===== src/rtl/shadow_bridge_pkg.sv =====
// Shared types and helpers for the AXI-Lite shadow register bridge.
package shadow_bridge_pkg;

   typedef enum logic [2:0] {
      IDLE   = 3'd0,
      MERGE  = 3'd1,
      FWD    = 3'd2,
      WAIT_B = 3'd3,
      RESP   = 3'd4
   } wr_state_t;

   localparam logic [1:0] RESP_OKAY   = 2'b00;
   localparam logic [1:0] RESP_SLVERR = 2'b10;

   function automatic logic [31:0] strobe_expand(input logic [3:0] strb);
      logic [31:0] mask_v;
      mask_v = 32'h0000_0000;
      for (int b = 0; b < 4; b++) begin
         mask_v[8*b +: 8] = {8{strb[b]}};
      end
      return mask_v;
   endfunction

endpackage


===== src/rtl/axil_shadow_bridge.sv =====
// AXI-Lite shadow bridge: merges sub-word writes into a local register copy and
// forwards full-word writes downstream only when a trigger byte lane is touched.
module axil_shadow_bridge
   import shadow_bridge_pkg::*;
#(
   parameter int           N            = 8,
   parameter logic [4*N-1:0] TRIGGER_MASK = {N{4'b0001}},
   parameter bit           READ_SHADOW  = 1'b0
) (
   input  logic        i_clk,
   input  logic        i_reset_n,
   input  logic        S_AXIL_AWVALID,
   output logic        S_AXIL_AWREADY,
   input  logic [31:0] S_AXIL_AWADDR,
   input  logic        S_AXIL_WVALID,
   output logic        S_AXIL_WREADY,
   input  logic [31:0] S_AXIL_WDATA,
   input  logic [3:0]  S_AXIL_WSTRB,
   output logic        S_AXIL_BVALID,
   input  logic        S_AXIL_BREADY,
   output logic [1:0]  S_AXIL_BRESP,
   input  logic        S_AXIL_ARVALID,
   output logic        S_AXIL_ARREADY,
   input  logic [31:0] S_AXIL_ARADDR,
   output logic        S_AXIL_RVALID,
   input  logic        S_AXIL_RREADY,
   output logic [31:0] S_AXIL_RDATA,
   output logic [1:0]  S_AXIL_RRESP,
   output logic        M_AXI_AWVALID,
   input  logic        M_AXI_AWREADY,
   output logic [31:0] M_AXI_AWADDR,
   output logic        M_AXI_WVALID,
   input  logic        M_AXI_WREADY,
   output logic [31:0] M_AXI_WDATA,
   output logic [3:0]  M_AXI_WSTRB,
   input  logic        M_AXI_BVALID,
   output logic        M_AXI_BREADY,
   input  logic [1:0]  M_AXI_BRESP,
   output logic        M_AXI_ARVALID,
   input  logic        M_AXI_ARREADY,
   output logic [31:0] M_AXI_ARADDR,
   input  logic        M_AXI_RVALID,
   output logic        M_AXI_RREADY,
   input  logic [31:0] M_AXI_RDATA,
   input  logic [1:0]  M_AXI_RRESP
);

   localparam int          IDXW = (N > 1) ? $clog2(N) : 1;
   localparam logic [31:0] N_L  = 32'(N);

   // Index must be below N and every address bit above the index field zero.
   function automatic logic addr_in_range(input logic [31:0] addr);
      return ((addr >> (IDXW + 2)) == 32'd0) && (32'(addr[IDXW+1:2]) < N_L);
   endfunction

   wr_state_t         state_r, state_s;
   logic [31:0]       regs_r [N];
   logic              aw_held_r, w_held_r, awready_r, wready_r;
   logic [31:0]       awaddr_r, wdata_r;
   logic [3:0]        wstrb_r;
   logic              m_awvalid_r, m_wvalid_r, m_bready_r, s_bvalid_r;
   logic [31:0]       m_awaddr_r, m_wdata_r;
   logic [1:0]        s_bresp_r;
   logic              aw_hs_s, w_hs_s, m_b_hs_s, s_b_hs_s;
   logic [IDXW-1:0]   wr_idx_s;
   logic              wr_in_range_s, wr_trig_s;
   logic [31:0]       wmask_s, merged_s;
   logic              wr_unused_s;

   assign aw_hs_s       = S_AXIL_AWVALID & awready_r;
   assign w_hs_s        = S_AXIL_WVALID & wready_r;
   assign m_b_hs_s      = M_AXI_BVALID & m_bready_r;
   assign s_b_hs_s      = s_bvalid_r & S_AXIL_BREADY;
   assign wr_idx_s      = awaddr_r[IDXW+1:2];
   assign wr_in_range_s = addr_in_range(awaddr_r);
   assign wr_trig_s     = wr_in_range_s &&
                          ((wstrb_r & TRIGGER_MASK[{wr_idx_s, 2'b00} +: 4]) != 4'b0000);
   assign wmask_s       = strobe_expand(wstrb_r);
   assign merged_s      = (regs_r[wr_idx_s] & ~wmask_s) | (wdata_r & wmask_s);
   assign wr_unused_s   = ^awaddr_r[1:0];

   // Write FSM state register.
   always_ff @(posedge i_clk or negedge i_reset_n) begin
      if (!i_reset_n) state_r <= IDLE;
      else            state_r <= state_s;
   end

   // Write FSM next-state logic.
   always_comb begin
      state_s = state_r;
      case (state_r)
         IDLE:   if ((aw_held_r | aw_hs_s) && (w_held_r | w_hs_s)) state_s = MERGE;
                 else state_s = IDLE;
         MERGE:  if (wr_trig_s) state_s = FWD;
                 else state_s = RESP;
         FWD:    if ((!m_awvalid_r || M_AXI_AWREADY) && (!m_wvalid_r || M_AXI_WREADY)) state_s = WAIT_B;
                 else state_s = FWD;
         WAIT_B: if (m_b_hs_s) state_s = RESP;
                 else state_s = WAIT_B;
         RESP:   if (s_b_hs_s) state_s = IDLE;
                 else state_s = RESP;
         default: state_s = IDLE;
      endcase
   end

   // Write datapath: capture, shadow merge, downstream channels and S-side response.
   always_ff @(posedge i_clk or negedge i_reset_n) begin
      if (!i_reset_n) begin
         for (int i = 0; i < N; i++) regs_r[i] <= 32'd0;
         aw_held_r   <= 1'b0;
         w_held_r    <= 1'b0;
         awready_r   <= 1'b0;
         wready_r    <= 1'b0;
         awaddr_r    <= 32'd0;
         wdata_r     <= 32'd0;
         wstrb_r     <= 4'd0;
         m_awvalid_r <= 1'b0;
         m_wvalid_r  <= 1'b0;
         m_bready_r  <= 1'b0;
         m_awaddr_r  <= 32'd0;
         m_wdata_r   <= 32'd0;
         s_bvalid_r  <= 1'b0;
         s_bresp_r   <= 2'b00;
      end else begin
         awready_r <= (state_s == IDLE) && !(aw_held_r || aw_hs_s);
         wready_r  <= (state_s == IDLE) && !(w_held_r || w_hs_s);
         if (aw_hs_s) begin
            aw_held_r <= 1'b1;
            awaddr_r  <= S_AXIL_AWADDR;
         end
         if (w_hs_s) begin
            w_held_r <= 1'b1;
            wdata_r  <= S_AXIL_WDATA;
            wstrb_r  <= S_AXIL_WSTRB;
         end
         case (state_r)
            MERGE: begin
               aw_held_r <= 1'b0;
               w_held_r  <= 1'b0;
               if (wr_in_range_s) regs_r[wr_idx_s] <= merged_s;
               s_bresp_r <= wr_in_range_s ? RESP_OKAY : RESP_SLVERR;
               if (wr_trig_s) begin
                  m_awvalid_r <= 1'b1;
                  m_wvalid_r  <= 1'b1;
                  m_awaddr_r  <= 32'(wr_idx_s) << 2;
                  m_wdata_r   <= merged_s;
               end else begin
                  s_bvalid_r <= 1'b1;
               end
            end
            FWD: begin
               if (M_AXI_AWREADY) m_awvalid_r <= 1'b0;
               if (M_AXI_WREADY)  m_wvalid_r  <= 1'b0;
               if (state_s == WAIT_B) m_bready_r <= 1'b1;
            end
            WAIT_B: begin
               if (m_b_hs_s) begin
                  m_bready_r <= 1'b0;
                  s_bresp_r  <= M_AXI_BRESP;
                  s_bvalid_r <= 1'b1;
               end
            end
            RESP: begin
               if (s_b_hs_s) s_bvalid_r <= 1'b0;
            end
            default: begin
               s_bvalid_r <= s_bvalid_r;
            end
         endcase
      end
   end

   assign S_AXIL_AWREADY = awready_r;
   assign S_AXIL_WREADY  = wready_r;
   assign S_AXIL_BVALID  = s_bvalid_r;
   assign S_AXIL_BRESP   = s_bresp_r;
   assign M_AXI_AWVALID  = m_awvalid_r;
   assign M_AXI_AWADDR   = m_awaddr_r;
   assign M_AXI_WVALID   = m_wvalid_r;
   assign M_AXI_WDATA    = m_wdata_r;
   assign M_AXI_WSTRB    = 4'hF;
   assign M_AXI_BREADY   = m_bready_r;

   generate
      if (READ_SHADOW) begin : g_rd_shadow
         logic        arready_r, rvalid_r;
         logic [31:0] rdata_r;
         logic [1:0]  rresp_r;
         logic        ar_hs_s, r_hs_s, rd_ok_s;
         logic        rd_unused_s;

         assign ar_hs_s     = S_AXIL_ARVALID & arready_r;
         assign r_hs_s      = rvalid_r & S_AXIL_RREADY;
         assign rd_ok_s     = addr_in_range(S_AXIL_ARADDR);
         assign rd_unused_s = ^{M_AXI_ARREADY, M_AXI_RVALID, M_AXI_RDATA, M_AXI_RRESP,
                                S_AXIL_ARADDR[1:0]};

         // One-deep read response register served from the shadow copy.
         always_ff @(posedge i_clk or negedge i_reset_n) begin
            if (!i_reset_n) begin
               arready_r <= 1'b0;
               rvalid_r  <= 1'b0;
               rdata_r   <= 32'd0;
               rresp_r   <= 2'b00;
            end else if (ar_hs_s) begin
               arready_r <= 1'b0;
               rvalid_r  <= 1'b1;
               rdata_r   <= rd_ok_s ? regs_r[S_AXIL_ARADDR[IDXW+1:2]] : 32'd0;
               rresp_r   <= rd_ok_s ? RESP_OKAY : RESP_SLVERR;
            end else if (r_hs_s) begin
               arready_r <= 1'b1;
               rvalid_r  <= 1'b0;
            end else begin
               arready_r <= !rvalid_r;
            end
         end

         assign S_AXIL_ARREADY = arready_r;
         assign S_AXIL_RVALID  = rvalid_r;
         assign S_AXIL_RDATA   = rdata_r;
         assign S_AXIL_RRESP   = rresp_r;
         assign M_AXI_ARVALID  = 1'b0;
         assign M_AXI_ARADDR   = 32'd0;
         assign M_AXI_RREADY   = 1'b0;
      end else begin : g_rd_pass
         assign M_AXI_ARVALID  = S_AXIL_ARVALID;
         assign M_AXI_ARADDR   = S_AXIL_ARADDR;
         assign S_AXIL_ARREADY = M_AXI_ARREADY;
         assign S_AXIL_RVALID  = M_AXI_RVALID;
         assign S_AXIL_RDATA   = M_AXI_RDATA;
         assign S_AXIL_RRESP   = M_AXI_RRESP;
         assign M_AXI_RREADY   = S_AXIL_RREADY;
      end
   endgenerate

endmodule


===== config.mk =====
export PLATFORM = ihp-sg13g2
export DESIGN_NAME = axil_shadow_bridge
export DESIGN_NICKNAME = d
export VERILOG_FILES = /design/src/rtl/shadow_bridge_pkg.sv /design/src/rtl/axil_shadow_bridge.sv
export SDC_FILE = /design/constraint.sdc
export NUM_CORES = 1
export LEC_CHECK = 0
export BUFFER_PORTS_ARGS = -buffer_cell sg13g2_buf_2
export CORE_ASPECT_RATIO = 0.6
export CORE_MARGIN = 17
export CORE_UTILIZATION = 59
export DETAILED_ROUTE_END_ITERATION = 12
export GPL_ROUTABILITY_DRIVEN = 0
export PLACE_DENSITY = 0.94
export SKIP_CTS_REPAIR_TIMING = 1
export SLEW_MARGIN = 20
export SYNTH_ARGS = -nofsm -noshare
export SYNTH_HDL_FRONTEND = slang
export SYNTH_SLANG_ARGS = --single-unit

===== constraint.sdc =====
create_clock -name i_clk -period 1.7 [get_ports i_clk]
set_input_delay 0.255 -clock i_clk [delete_from_list [all_inputs] [get_ports i_clk]]
set_output_delay 0.255 -clock i_clk [all_outputs]
set_load 0.05 [all_outputs]

==> results of run 1 <==
-- final cells by class --
type | count | area [sq um]
Sequential cell | 306 | 14990
Fill cell | 1889 | 14970
Multi-Input combinational cell | 828 | 8754
Timing Repair Buffer | 365 | 3355
Clock buffer | 50 | 2072
Tie cell | 33 | 239.5
Inverter | 15 | 85.28
-- cell families (layout without fill, tap and decap cells) --
| logic type | count (synthesis) | after routing |
|---|---|---|
| AOI/OAI and AO/OA | 345 | 345 |
| buffers and inverters | 263 | 430 |
| DFF | 306 | 306 |
| muxes | 136 | 136 |
| other | 2 | 33 |
| and+or+nand+nor | 347 | 347 |
-- layout by cell type, fill, tap and decap left out, drive strengths merged, types with 2 or more instances in the layout --
master	n
and2	13
tiehi	4
o21ai	268
nand2	240
nor4	8
a221oi	30
inv	15
a22oi	23
dfrbpq	306
nor2	22
nand4	10
mux2	131
tielo	29
mux4	5
nand2b	24
buf	415
nor3	6
nand3	3
and3	3
nor2b	15
a21oi	19
a21o	5
and4	2
-- sequential cells by signal, indices dropped and copies added, names as in the netlist, 2 cells and up --
signal,cells
wdata_r,32
M_AXI_WDATA,32
S_AXIL_BRESP,2
regs_r,192
M_AXI_AWADDR,3
wstrb_r,4
state_r,3
awaddr_r,30
-- worst reg2reg max path, stage delays in order, from the launching register on --
cell      delay [ns]
dfrbpq_1        0.18
nor4_2          0.17
and4_1          0.27
buf_1           0.21
nand4_1         0.13
buf_4           0.14
buf_1           0.22
nand2_1         0.12
o21ai_1         0.06
-- per-layer routing --
| layer | share of wire | GRT usage | vias to the layer above |
|---|---|---|---|
| Metal5 | 0.0061 | 0.001123 | - |
| Metal4 | 0.066 | 0.004826 | 38 |
| Metal3 | 0.46 | 0.2041 | 669 |
| Metal2 | 0.46 | 0.2737 | 5342 |
| Metal1 | - | - | 5286 |
-- how the worst max path moves through the flow --
stage                                        from                      end  slack, ns
after floorplan           S_AXIL_WREADY$_DFF_PN0_  wdata_r[16]$_DFFE_PN0P_       0.51
after global placement    awaddr_r[8]$_DFFE_PN0P_  regs_r[154]$_DFFE_PN0P_       0.12
after detailed placement  awaddr_r[8]$_DFFE_PN0P_  regs_r[147]$_DFFE_PN0P_       0.08
after CTS                 awaddr_r[8]$_DFFE_PN0P_  regs_r[147]$_DFFE_PN0P_       0.05
after global routing      awaddr_r[8]$_DFFE_PN0P_  regs_r[186]$_DFFE_PN0P_      0.004
final                     awaddr_r[8]$_DFFE_PN0P_   regs_r[52]$_DFFE_PN0P_       0.08
-- per-stage QoR --
stage / total power, mW / utilization / hold WS (ns) / worst slack, ns
2_1_floorplan: 14.94 / - / 0.2360 / 0.5123
3_3_place_gp: 16.03 / 0.6137 / 0.2462 / 0.1248
3_5_place_dp: 16.20 / 0.6137 / 0.2511 / 0.08497
4_1_cts: 22.12 / 0.6603 / 0.05636 / 0.05470
5_1_grt: 22.87 / 0.6633 / 0.06129 / 0.004439
6_report: 22.29 / 0.6633 / 0.08915 / 0.07624
-- where the power goes --
| part | switching, mW | total [mW] | internal [mW] |
|---|---|---|---|
| clock | 2.05 | 5.93 | 3.88 |
| combinational | 2.91 | 4.97 | 2.06 |
| sequential | 0.443 | 11.4 | 10.9 |
| total | 5.40 | 22.3 | 16.9 |
==> results.yml, run 1 <==
timing:
  max_freq_ghz: 0.6159
  finalMaxSlewViolations: 0
  post-route-period-util: 0.9552
  maxSlewHeadroom: 0.8586
  drv_fanout: 0
  setup_violations: 0
  worst_slew_pin_slew_ns: 0.3545
  finalCriticalPeriod_ns: 1.624
  skew_ns: 0.009065
  report.final.hold_viol_count: 0
  rsz0062_at_grt: "false"
  fin_setup_tns_ns: 0
pwr:
  max-vdd-ir-drop_uv: 10390
  power.density_nw_per_um2: 755.8
  p_leak_nw: 1183
die:
  die_w_microns: 308.3
  core_area_sq_um: 44470
  tapCellCount: 0
  start_util: 0.5991
  io-pin-count: 294
  rows: 43
  dieArea_sq_um: 61230
  die_y_microns: 198.6
critical_path:
  critical_path_required_ns: 1.88
  critPathKind: "reg2reg"
  rrSetupSlack_ns: 0.08
  crit_path_end_kind: "flip-flop"
  critPathBufInv: 3
  critPathLaunchType: "flip-flop"
  critical_path.top_delay_family: "simple AND/OR/NAND/NOR gates"
  crit_top_cell: "buf_1"
  slowest_stage: "and4_1"
  slowest_delay_ns: 0.27
  crit_cells: 8
  critical_path_arrival_ns: 1.80
  critPathMaxFanout: 8
  worstPathCellList: "nor4_2 -> and4_1 -> buf_1 -> nand4_1 -> buf_4 -> buf_1 -> nand2_1 -> o21ai_1"
  r2r_start: "awaddr_r[8]$_DFFE_PN0P_"
  reg2reg_to: "regs_r[52]$_DFFE_PN0P_"
  reg2reg_depth: 8
routing:
  drtIter0Drc: 699
  routed_wl_microns: 57100
  drc: 0
  via_count: 11340
  metal3_length_microns: 26450
  wire_per_inst_microns: 35.75
  ant_nets: 0
  wl_metal2_microns: 26550
  wl_metal4_microns: 3750
  firstDrtPassIters: 5
  vias_per_cell: 7.098
final_layout:
  antennaDiodeCount: 0
  final_nets: 1745
  finalNonFillerCells: 1597
  syn2layout_area_growth_pct: 10.73
  drive_above_1_share: 0.1803
  final_area_sq_um: 29500
synth:
  yosysWarnings: 1
  synth.avg_cell_area_sq_um: 19.04
  muxShareOfSynthArea: 0.09637
  synth.top_cells.by_area: "dfrbpq_1 56%, o21ai_1 9.1%, mux2_1 8.9%"
  synth_comb_area_leader: "compound AO/OA/AOI/OAI gates"
  synthCells: 1399
  yosys.area_share.simple: 0.1062
  synth_ff_type: "dfrbpq_1"
  synth-seq-cells: 306
  yosysMostFrequentCell: "dfrbpq_1"
  synth_xor_area_frac: 0
  synth_top_area_cell: "dfrbpq_1"
  synth_commonest_cells: "306 x dfrbpq_1, 268 x o21ai_1, 231 x nand2_1"
  synth_compound_area_frac: 0.1258
  ys_seq_area_frac: 0.5627
  ys_types: 35
  yosysTopAreaCellShare: 0.5627
  syn-cell-area_sq_um: 26640
grt:
  grt_antenna_before_repair: 0
  grt_max_degree: 9
  grt_pass1_vias: 11560
  grt.total_usage: 0.1192
  grt_pass1_wl_microns: 86000
  grt_overflow_total: 0
clock_network:
  clock-sinks: 306
  cts_max_level: 3
  clock_path_buffers: 3
  clk_latency_ns: 0.31
  clkTransAtPathRegs_ns: 0.03
  cts_buffers: 48
  cts_root_buf: "buf_8"
  cts_tree: "built"
hold_path:
  hp-class: "in2reg"
  whs_endpoint: "M_AXI_WVALID$_DFFE_PN0P_"
  hold_depth: 2
  min-delay-start: "M_AXI_WREADY"
job:
  maxCapViolations: 0
placed_design:
  dp_hpwl_microns: 42740
  placed_cell_area_sq_um: 27290
  dp_cells: 1535
  portBuffers: 118
status:
  status: "completed"
No activity file was read; power rests on OpenSTA's default activity.
==> inputs of run 2 (changes only) <==
--- a/config.mk
+++ b/config.mk
@@ -12,6 +12,7 @@
 export DETAILED_ROUTE_END_ITERATION = 12
 export GPL_ROUTABILITY_DRIVEN = 0
 export PLACE_DENSITY = 0.94
+export RECOVER_POWER = 100
 export SKIP_CTS_REPAIR_TIMING = 1
 export SLEW_MARGIN = 20
 export SYNTH_ARGS = -nofsm -noshare
==> results.yml, run 2 (same netlist as run 1, synthesis figures left out) <==
status:
  status: "completed"
routing:
  wire_per_inst_microns: 35.83
  drc: 0
  drtIter0Drc: 693
  via_count: 11330
  vias_per_cell: 7.093
  routed_wl_microns: 57210
  ant_nets: 0
  firstDrtPassIters: 5
grt:
  grt_antenna_before_repair: 0
  grt_pass1_wl_microns: 86000
  grt_pass1_vias: 11560
  grt.total_usage: 0.1192
  grt_overflow_total: 0
  grt_max_degree: 9
critical_path:
  critPathMaxFanout: 8
  slowest_delay_ns: 0.23
  critPathBufInv: 5
  crit_path_end_kind: "flip-flop"
  worstPathCellList: "buf_2 -> inv_1 -> buf_1 -> and2_1 -> nand4_1 -> buf_2 -> buf_2 -> o21ai_1"
  reg2reg_depth: 8
  rrSetupSlack_ns: 0.05
  critical_path_required_ns: 1.86
  critical_path.top_delay_family: "buffers and inverters"
  crit_cells: 8
  critPathLaunchType: "flip-flop"
  slowest_stage: "dfrbpq_1"
  crit_top_cell: "buf_2"
  critical_path_arrival_ns: 1.82
  critPathKind: "reg2reg"
job:
  maxCapViolations: 0
final_layout:
  final_cell_mix: "305 x dfrbpq_1, 268 x o21ai_1, 231 x nand2_1, 219 x buf_1, 131 x mux2_1"
  drive_above_1_share: 0.1371
  syn2layout_area_growth_pct: 9.719
  final_common_cell: "dfrbpq_1"
  antennaDiodeCount: 0
  fill_cells: 1940
  final_nets: 1745
  multi_input_area_sq_um: 8749
  largest_reg_flops: 192
  max_flop_register: "regs_r"
  final-seq-area_sq_um: 14990
  final_area_sq_um: 29230
timing:
  setup_violations: 0
  maxSlewHeadroom: 0.8564
  max_freq_ghz: 0.6044
  report.final.hold_viol_count: 0
  worst_slew_pin_slew_ns: 0.3601
  drv_fanout: 0
  fin_setup_tns_ns: 0
  finalMaxSlewViolations: 0
  rsz0062_at_grt: "false"
  skew_ns: 0.01148
  finalCriticalPeriod_ns: 1.654
  post-route-period-util: 0.9732
clock_network:
  clock-sinks: 306
  cts_root_buf: "buf_8"
  cts_tree: "built"
  clock_path_buffers: 3
  cts_buffers: 48
  cts_max_level: 3
  clkTransAtPathRegs_ns: 0.03
  clk_latency_ns: 0.31
die:
  die_y_microns: 198.6
  die_w_microns: 308.3
  io-pin-count: 294
  tapCellCount: 0
  dieArea_sq_um: 61230
  core_area_sq_um: 44470
  rows: 43
  start_util: 0.5991
pwr:
  internal_power_mw: 16.81
  power.total_mw: 22.22
  power_switching_mw: 5.406
  max-vdd-ir-drop_uv: 10610
  p_comb_frac: 0.221
  switching_share: 0.2433
  p_leak_nw: 1186
  p_seq_frac: 0.513
  power.density_nw_per_um2: 760.2
  clockPowerShare: 0.267
placed_design:
  portBuffers: 118
  dp_hpwl_microns: 42740
  placed_cell_area_sq_um: 27290
hold_path:
  hp-class: "in2reg"
  hold_depth: 2
-- run 2: per-stage QoR --
step                  util  hold slack (ns)  cells  setup slack [ns]
finish              0.6573          0.08932   1597           0.04556
global route        0.6573          0.06129   1597         0.0006712
CTS                 0.6603          0.05636   1585           0.05470
detailed placement  0.6137           0.2511   1535           0.08497
global placement    0.6137           0.2462   1535            0.1248
floorplan                -           0.2360   1430            0.5123
-- run 2: layout make-up --
class | instances | share of cell area
clock buffer | 50 | 0.07089
multi-input combinational | 828 | 0.2993
sequential | 306 | 0.5129
inverter | 15 | 0.002917
timing repair buffer | 365 | 0.1058
tie | 33 | 0.008194
-- run 2: final timing paths --
kind | start | to
max in group asynchronous | i_reset_n | regs_r[122]$_DFFE_PN0P_
min in group asynchronous | i_reset_n | M_AXI_WDATA[4]$_DFFE_PN0P_
min | M_AXI_WREADY | M_AXI_WVALID$_DFFE_PN0P_
max | awaddr_r[2]$_DFFE_PN0P_ | regs_r[116]$_DFFE_PN0P_
max reg2reg | awaddr_r[2]$_DFFE_PN0P_ | regs_r[116]$_DFFE_PN0P_
min reg2reg | w_held_r$_DFFE_PN0P_ | S_AXIL_WREADY$_DFF_PN0_
-- run 2: power groups by stage --
stage	Combinational, mW	Clock [mW]	Sequential, mW
2_1_floorplan	3.63	0	11.3
3_3_place_gp	4.61	0	11.4
3_5_place_dp	4.75	0	11.5
4_1_cts	4.80	5.93	11.4
5_1_grt	5.18	6.16	11.5
6_report	4.91	5.92	11.4
-- run 2: worst reg2reg max path, stage by stage, from the launching register on --
cell      delay, ns
dfrbpq_1       0.23
buf_2          0.16
inv_1          0.17
buf_1          0.16
and2_1         0.14
nand4_1        0.15
buf_2          0.19
buf_2          0.18
o21ai_1        0.14
-- run 2: per-layer routing --
| layer | wire length [microns] | track usage | share of wire | up-vias |
|---|---|---|---|---|
| Metal1 | - | - | - | 5283 |
| Metal5 | 323 | 0.001123 | 0.0056 | - |
| Metal3 | 26450 | 0.2041 | 0.46 | 630 |
| Metal2 | 26900 | 0.2737 | 0.47 | 5388 |
| Metal4 | 3542 | 0.004826 | 0.062 | 27 |
